<file path="src/rtl/rr_lock_arb.sv">
// Round-robin arbiter with a registered one-hot grant and per-requester transfer locking.
// A requester keeps the grant until its last beat is accepted, it withdraws its request,
// or (optionally) a lock timeout fires. After any of these the grant rotates to the next
// requester with no idle cycle in between.
// Optional feature: define RR_ARB_TIMEOUT_EN to enable the forced-release lock timeout.
module rr_lock_arb #(
  parameter int REQCNT   = 5,
  parameter int REQWIDTH = (REQCNT > 1) ? $clog2(REQCNT) : 1,
  parameter int TIMEOUT  = 16
) (
  input  logic                clk_i,
  input  logic                rst_n_i,
  input  logic [REQCNT-1:0]   req_i,
  input  logic [REQCNT-1:0]   last_i,
  input  logic                ready_i,
  output logic [REQCNT-1:0]   gnt_o,
  output logic [REQWIDTH-1:0] gnt_num_o,
  output logic                gnt_val_o,
  output logic                timeout_o
);

  typedef enum logic [0:0] {IDLE = 1'b0, LOCK = 1'b1} state_t;

  state_t              state_r, state_s;
  logic [REQCNT-1:0]   gnt_r, gnt_s;
  logic [REQWIDTH-1:0] gnt_num_r, gnt_num_s;
  logic                gnt_val_r, gnt_val_s;
  logic [REQWIDTH-1:0] ptr_r, ptr_s;
  logic                timeout_r, timeout_s;
  logic [REQWIDTH-1:0] ptr_next_s;
  logic [REQWIDTH:0]   pick_s;
  logic                beat_s, rel_last_s, rel_abort_s, rel_to_s, load_s;

  // First requester at or after ptr, wrapping past REQCNT-1; MSB of the result flags a winner.
  function automatic logic [REQWIDTH:0] rr_pick(input logic [REQCNT-1:0] req,
                                                input logic [REQWIDTH-1:0] ptr);
    logic                found;
    logic [REQWIDTH-1:0] win;
    found = 1'b0;
    win   = '0;
    for (int j = REQCNT - 1; j >= 0; j--) begin
      if (req[j] && (j >= int'(ptr))) begin
        found = 1'b1;
        win   = REQWIDTH'(j);
      end
    end
    if (!found) begin
      for (int j = REQCNT - 1; j >= 0; j--) begin
        if (req[j]) begin
          found = 1'b1;
          win   = REQWIDTH'(j);
        end
      end
    end
    return {found, win};
  endfunction

  // Expand a requester index into a one-hot grant vector.
  function automatic logic [REQCNT-1:0] onehot(input logic [REQWIDTH-1:0] idx);
    logic [REQCNT-1:0] v;
    for (int j = 0; j < REQCNT; j++) begin
      v[j] = (j == int'(idx));
    end
    return v;
  endfunction

`ifdef RR_ARB_TIMEOUT_EN
  localparam int CNTW = $clog2(TIMEOUT) + 1;
  logic [CNTW-1:0] cnt_r;

  // Lock-age counter: restarts on each grant load or accepted beat, ages while locked.
  always_ff @(posedge clk_i or negedge rst_n_i) begin
    if (!rst_n_i) begin
      cnt_r <= '0;
    end else if (load_s || beat_s) begin
      cnt_r <= '0;
    end else if (state_r == LOCK) begin
      cnt_r <= cnt_r + CNTW'(1);
    end else begin
      cnt_r <= cnt_r;
    end
  end

  // A lock that reaches its limit without a beat is forced to release.
  always_comb begin
    rel_to_s = (state_r == LOCK) && !beat_s && (cnt_r == CNTW'(TIMEOUT - 1));
  end
`else
  logic unused_timeout_s;
  assign unused_timeout_s = (TIMEOUT < 2);

  // Without the timeout feature a lock is never forced open.
  always_comb begin
    rel_to_s = 1'b0;
  end
`endif

  // Release causes of the current holder; other requesters' last/req are irrelevant here.
  always_comb begin
    beat_s      = gnt_val_r & ready_i;
    rel_last_s  = beat_s & last_i[gnt_num_r];
    rel_abort_s = gnt_val_r & ~req_i[gnt_num_r];
    ptr_next_s  = (gnt_num_r == REQWIDTH'(REQCNT - 1)) ? '0 : (gnt_num_r + REQWIDTH'(1));
  end

  // Next-state logic: arbitrate from IDLE, hold or rotate the lock on release.
  always_comb begin
    state_s   = state_r;
    gnt_s     = gnt_r;
    gnt_num_s = gnt_num_r;
    gnt_val_s = gnt_val_r;
    ptr_s     = ptr_r;
    timeout_s = 1'b0;
    load_s    = 1'b0;
    pick_s    = '0;
    case (state_r)
      IDLE: begin
        pick_s = rr_pick(req_i, ptr_r);
        if (pick_s[REQWIDTH]) begin
          load_s    = 1'b1;
          state_s   = LOCK;
          gnt_s     = onehot(pick_s[REQWIDTH-1:0]);
          gnt_num_s = pick_s[REQWIDTH-1:0];
          gnt_val_s = 1'b1;
        end else begin
          state_s   = IDLE;
          gnt_s     = '0;
          gnt_num_s = '0;
          gnt_val_s = 1'b0;
        end
      end
      LOCK: begin
        if (rel_last_s || rel_abort_s || rel_to_s) begin
          // An aborting holder has req low, so it drops out of the search naturally.
          ptr_s     = ptr_next_s;
          timeout_s = rel_to_s & ~rel_last_s;
          pick_s    = rr_pick(req_i, ptr_next_s);
          if (pick_s[REQWIDTH]) begin
            load_s    = 1'b1;
            state_s   = LOCK;
            gnt_s     = onehot(pick_s[REQWIDTH-1:0]);
            gnt_num_s = pick_s[REQWIDTH-1:0];
            gnt_val_s = 1'b1;
          end else begin
            state_s   = IDLE;
            gnt_s     = '0;
            gnt_num_s = '0;
            gnt_val_s = 1'b0;
          end
        end else begin
          state_s = LOCK;
        end
      end
      default: begin
        state_s   = IDLE;
        gnt_s     = '0;
        gnt_num_s = '0;
        gnt_val_s = 1'b0;
      end
    endcase
  end

  // State, pointer and registered outputs; reset drops any grant immediately.
  always_ff @(posedge clk_i or negedge rst_n_i) begin
    if (!rst_n_i) begin
      state_r   <= IDLE;
      gnt_r     <= '0;
      gnt_num_r <= '0;
      gnt_val_r <= 1'b0;
      ptr_r     <= '0;
      timeout_r <= 1'b0;
    end else begin
      state_r   <= state_s;
      gnt_r     <= gnt_s;
      gnt_num_r <= gnt_num_s;
      gnt_val_r <= gnt_val_s;
      ptr_r     <= ptr_s;
      timeout_r <= timeout_s;
    end
  end

  assign gnt_o     = gnt_r;
  assign gnt_num_o = gnt_num_r;
  assign gnt_val_o = gnt_val_r;
  assign timeout_o = timeout_r;

endmodule

</file>
<file path="config.mk">
export PLATFORM = ihp-sg13g2
export DESIGN_NAME = rr_lock_arb
export DESIGN_NICKNAME = d
export VERILOG_FILES = /design/src/rtl/rr_lock_arb.sv
export SDC_FILE = /design/constraint.sdc
export NUM_CORES = 1
export LEC_CHECK = 0
export BUFFER_PORTS_ARGS = -buffer_cell sg13g2_buf_2
export CAP_MARGIN = 0
export CORE_AREA = 18 18 82 85
export DETAILED_ROUTE_END_ITERATION = 12
export DIE_AREA = 0 0 100 103
export PLACE_DENSITY = 0.76
export SLEW_MARGIN = 20
export SYNTH_ARGS = -nofsm -noshare
export SYNTH_HDL_FRONTEND = slang
export SYNTH_SLANG_ARGS = --single-unit
export TNS_END_PERCENT = 1
</file>
<file path="constraint.sdc">
create_clock -name clk_i -period 1.4 [get_ports clk_i]
set_clock_uncertainty 0.15 [all_clocks]
set_input_delay 0.07 -clock clk_i [delete_from_list [all_inputs] [get_ports clk_i]]
set_output_delay 0.07 -clock clk_i [all_outputs]
set_load 0.005 [all_outputs]
</file>
==> impl_metrics.env <==
export IMPL_max_cap_violations=0
export IMPL_arrival_ns=1.32
export IMPL_worst_hold_startpoint="req_i[4]"
export IMPL_r2r_cell_count=8
export IMPL_synth_seq_cells=12
export IMPL_cts_buffers_inserted=3
export IMPL_vias_per_cell=6.536
export IMPL_finalWorstPathRequiredPeriod_ns=1.432
export IMPL_final_nets=207
export IMPL_clkPwrFrac=0.052
export IMPL_ys_warnings_count=1
export IMPL_cp_common_cell="a22oi_1"
export IMPL_place_gp_congestion=0.4755
export IMPL_max_buffers_root_to_sink=2
export IMPL_die_height_um=103
export IMPL_initial_antenna_violation_count=0
export IMPL_slowest_stage="dfrbpq_2"
export IMPL_route_metal3_wl_um=1823
export IMPL_syn2layout_area_growth_pct=19.19
export IMPL_hold_path_depth=3
export IMPL_insertion_delay_ns=0.17
export IMPL_power_frac_comb=0.605
export IMPL_cts_max_level=1
export IMPL_grt_max_degree=9
export IMPL_die_area_sq_um=10300
export IMPL_cp_end_kind="flip-flop"
export IMPL_path_depth=8
export IMPL_timing_reg2reg_setup_slack_ns=-0.03
export IMPL_detail_route_wl_per_cell_um=23.04
export IMPL_setup_viol=4
export IMPL_power_leakage_uw=0.1167
export IMPL_rsz_0062_raised_after_global_routing="yes"
export IMPL_final_setup_worst_slack_ns=-0.03224
export IMPL_diodes=0
export IMPL_final_util=0.5922
export IMPL_reg2reg_to="gnt_o[2]$_DFFE_PN0P_"
export IMPL_maxClockFrequency_mhz=698.2
export IMPL_die_x_um=100
export IMPL_route_metal4_wl_um=330
export IMPL_final_layout_size_suffix_gt1_frac=0.2552
export IMPL_hold_path_class="in2reg"
export IMPL_taps=0
export IMPL_power_density_nw_per_um2=911.3
export IMPL_seq_power_share=0.343
export IMPL_post_synth_inst_count=147
export IMPL_post_synthesis_net_count=160
export IMPL_synth_distinct_cells=33
export IMPL_cts_sink_count=12
export IMPL_power_net_switching_uw=778.7
export IMPL_synth_top_cell_area_share=0.2906
export IMPL_timing_critical_path_fanout_max=6
export IMPL_globalRoute_totalOverflow=0
export IMPL_stdcell_area_sq_um=2411
export IMPL_number_of_top_level_pins=23
export IMPL_internal_power_uw=1419
export IMPL_required_time_worst_endpoint_ns=1.28
export IMPL_first_iteration_detailed_routing_drc_count=142
export IMPL_worst_ir_drop_vdd_mv=8.494
export IMPL_post_dp_cell_area_sq_um=2179
export IMPL_synth_seq_area_share=0.2906
export IMPL_portBuffers=21
export IMPL_synth_top_cells_by_area="dfrbpq_1 (29%), mux2_1 (6.3%), buf_8 (5.8%)"
export IMPL_synth_top_cell_by_area="dfrbpq_1"
export IMPL_drv_slew=0
export IMPL_worstPathCellList="buf_1 > mux2_1 > a22oi_1 > nand2b_1 > and3_2 > buf_2 > nand3_1 > a22oi_1"
export IMPL_initial_utilization=0.4969
export IMPL_grt_pass1_wl_um=6984
export IMPL_tritoncts_clock_tree="done"
export IMPL_tightestPinTransition_ns=0.2441
export IMPL_netlist_area_sq_um=2023
export IMPL_num_vias=1255
export IMPL_clock_tree_root_cell="buf_2"
export IMPL_detail_route_drc_violations=0
export IMPL_floorplan_core_area_sq_um=4072
export IMPL_failed_checks="setup timing"
export IMPL_postRouteWirelength_um=4423
export IMPL_antenna_left=0
export IMPL_outcome="finished with violations"
export IMPL_total_power_uw=2198
export IMPL_net_switching_share_of_the_total_power=0.3543
export IMPL_timing_critical_path_slowest_cell_delay_ns=0.23
export IMPL_pins_over_their_fanout_limit=0
export IMPL_wp_buf_inv=2
export IMPL_routedLengthmetal2_um=2268
export IMPL_syn_mean_instance_area_sq_um=13.76
export IMPL_timing_worst_setup_path_type="reg2reg"
export IMPL_r2r_start="gnt_num_o[0]$_DFFE_PN0P_"
export IMPL_detailedPlacementHpwl_um=3339
export IMPL_synthFlopType="dfrbpq_1"
export IMPL_end_of_the_critical_path="gnt_o[2]$_DFFE_PN0P_"
export IMPL_fin_crit_sh=1.023
export IMPL_fill_cells=235
export IMPL_gr_usage_all_layers=0.05995
export IMPL_row_count=17
export IMPL_worstSetupStartpointType="flip-flop"
export IMPL_first_global_vias=1192
export IMPL_slew_limit_headroom=0.9027
export IMPL_worst_setup_path_startpoint="gnt_num_o[0]$_DFFE_PN0P_"
export IMPL_first_pass_iters=4
export IMPL_hold_viol=0
export IMPL_cts_reportedPaths_clkPinSlew_ns=0.07
export IMPL_critPathTopFamily="simple AND/OR/NAND/NOR gates"
-- stage by stage --
stage	cells	setup WS [ns]	TNS [ns]	hold WS, ns
2_1_floorplan	147	0.04479	0	0.01701
3_3_place_gp	176	-0.01459	-0.02879	0.1438
3_5_place_dp	176	-0.1031	-0.4793	0.1463
4_1_cts	185	-0.002372	-0.002372	0.03206
5_1_grt	192	-0.1240	-0.7214	0.05653
6_report	192	-0.03224	-0.06629	0.04086
-- cell usage after synthesis, types with 2 or more instances --
| master | n |
|---|---|
| mux2_1 | 7 |
| and3_1 | 2 |
| nand2b_1 | 6 |
| buf_4 | 2 |
| nand2_1 | 11 |
| a21oi_1 | 11 |
| mux2_2 | 2 |
| nand3_1 | 5 |
| inv_1 | 5 |
| buf_1 | 2 |
| nand4_1 | 2 |
| a22oi_1 | 10 |
| nor2b_1 | 8 |
| dfrbpq_1 | 12 |
| a221oi_1 | 4 |
| o21ai_1 | 12 |
| nor3_1 | 3 |
| nor2_2 | 2 |
| and4_1 | 2 |
| xor2_1 | 2 |
| buf_8 | 5 |
| nor2_1 | 9 |
| or2_1 | 4 |
| nand3b_1 | 3 |
| and2_1 | 8 |
-- final cells by class --
class | count | area (sq um) | share of cell area
multi-input cells | 118 | 1243 | 0.5154
flip-flops and latches | 12 | 593.3 | 0.2460
repair buffers | 52 | 506.2 | 0.2099
inverters | 6 | 34.47 | 0.01430
clock buffers | 3 | 27.22 | 0.01129
tie cells | 1 | 7.258 | 0.003010
-- cell families after synthesis --
group | after synthesis | share of synthesized area
xor gates and xnor gates | 3 | 0.02153
and+or+nand+nor | 68 | 0.3086
muxes | 9 | 0.08253
AOI/OAI and AO/OA | 38 | 0.1918
other | 1 | 0.003588
DFF | 12 | 0.2906
buffers and inverters | 16 | 0.1014
-- worst min-delay path by stage --
stage	to	slack, ns
floorplan	gnt_num_o[0]$_DFFE_PN0P_	0.02
global placement	gnt_o[2]$_DFFE_PN0P_	0.14
detailed placement	gnt_o[2]$_DFFE_PN0P_	0.15
CTS	state_r$_DFF_PN0_	0.03
global route	state_r$_DFF_PN0_	0.06
finish	state_r$_DFF_PN0_	0.04
-- repair_timing --
item	in CTS	in global routing
pin swaps	6	14
gates resized for setup	10	12
hold buffers	1	0
hold endpoints to repair	5	0
setup buffers	5	7
endpoints found under the setup margin	10	10
-- flip-flops by register name, summed over array words and instances, names as in the netlist --
register	count
gnt_o	5
ptr_r	3
gnt_num_o	2
gnt_val_o	1
state_r	1
-- power by group through the flow --
| stage | logic (uW) | registers, uW | clock network [uW] |
|---|---|---|---|
| 2_1_floorplan | 848 | 740 | 0 |
| 3_3_place_gp | 1050 | 754 | 0 |
| 3_5_place_dp | 1070 | 757 | 0 |
| 4_1_cts | 1170 | 743 | 117 |
| 5_1_grt | 1460 | 767 | 131 |
| 6_report | 1330 | 754 | 115 |
-- worst reg2reg max path: cells and delay by family, from the launching register on --
family / cells / stage delay, ns
multiplexers: 1 / 0.15
AND/OR/NAND/NOR: 3 / 0.36
AO/OA/AOI/OAI: 2 / 0.21
buffers and inverters: 2 / 0.18
flip-flops: 1 / 0.23
-- per-layer routing --
layer	share of wire	GRT usage	up-vias
Metal3	0.41	0.09061	68
Metal2	0.51	0.1520	564
Metal4	0.075	0.003224	0
Metal5	0	0	-
Metal1	-	-	623
-- cell usage in the layout (no fill, tap or decap), types with 2 or more instances in the layout --
cell type,instances
or2_1,4
dfrbpq_1,9
a21oi_1,10
buf_1,18
buf_4,3
buf_8,3
o21ai_1,12
a22oi_1,10
dfrbpq_2,3
nor2_2,2
nand3_1,5
nand4_1,2
xor2_1,2
and2_1,8
and4_1,2
mux2_2,2
nor3_1,3
nor2b_1,7
a221oi_1,4
nand2_1,11
nor2_1,9
buf_2,30
nand3b_1,3
nand2b_1,6
inv_1,5
mux2_1,7
No activity file was read; power rests on OpenSTA's default activity.
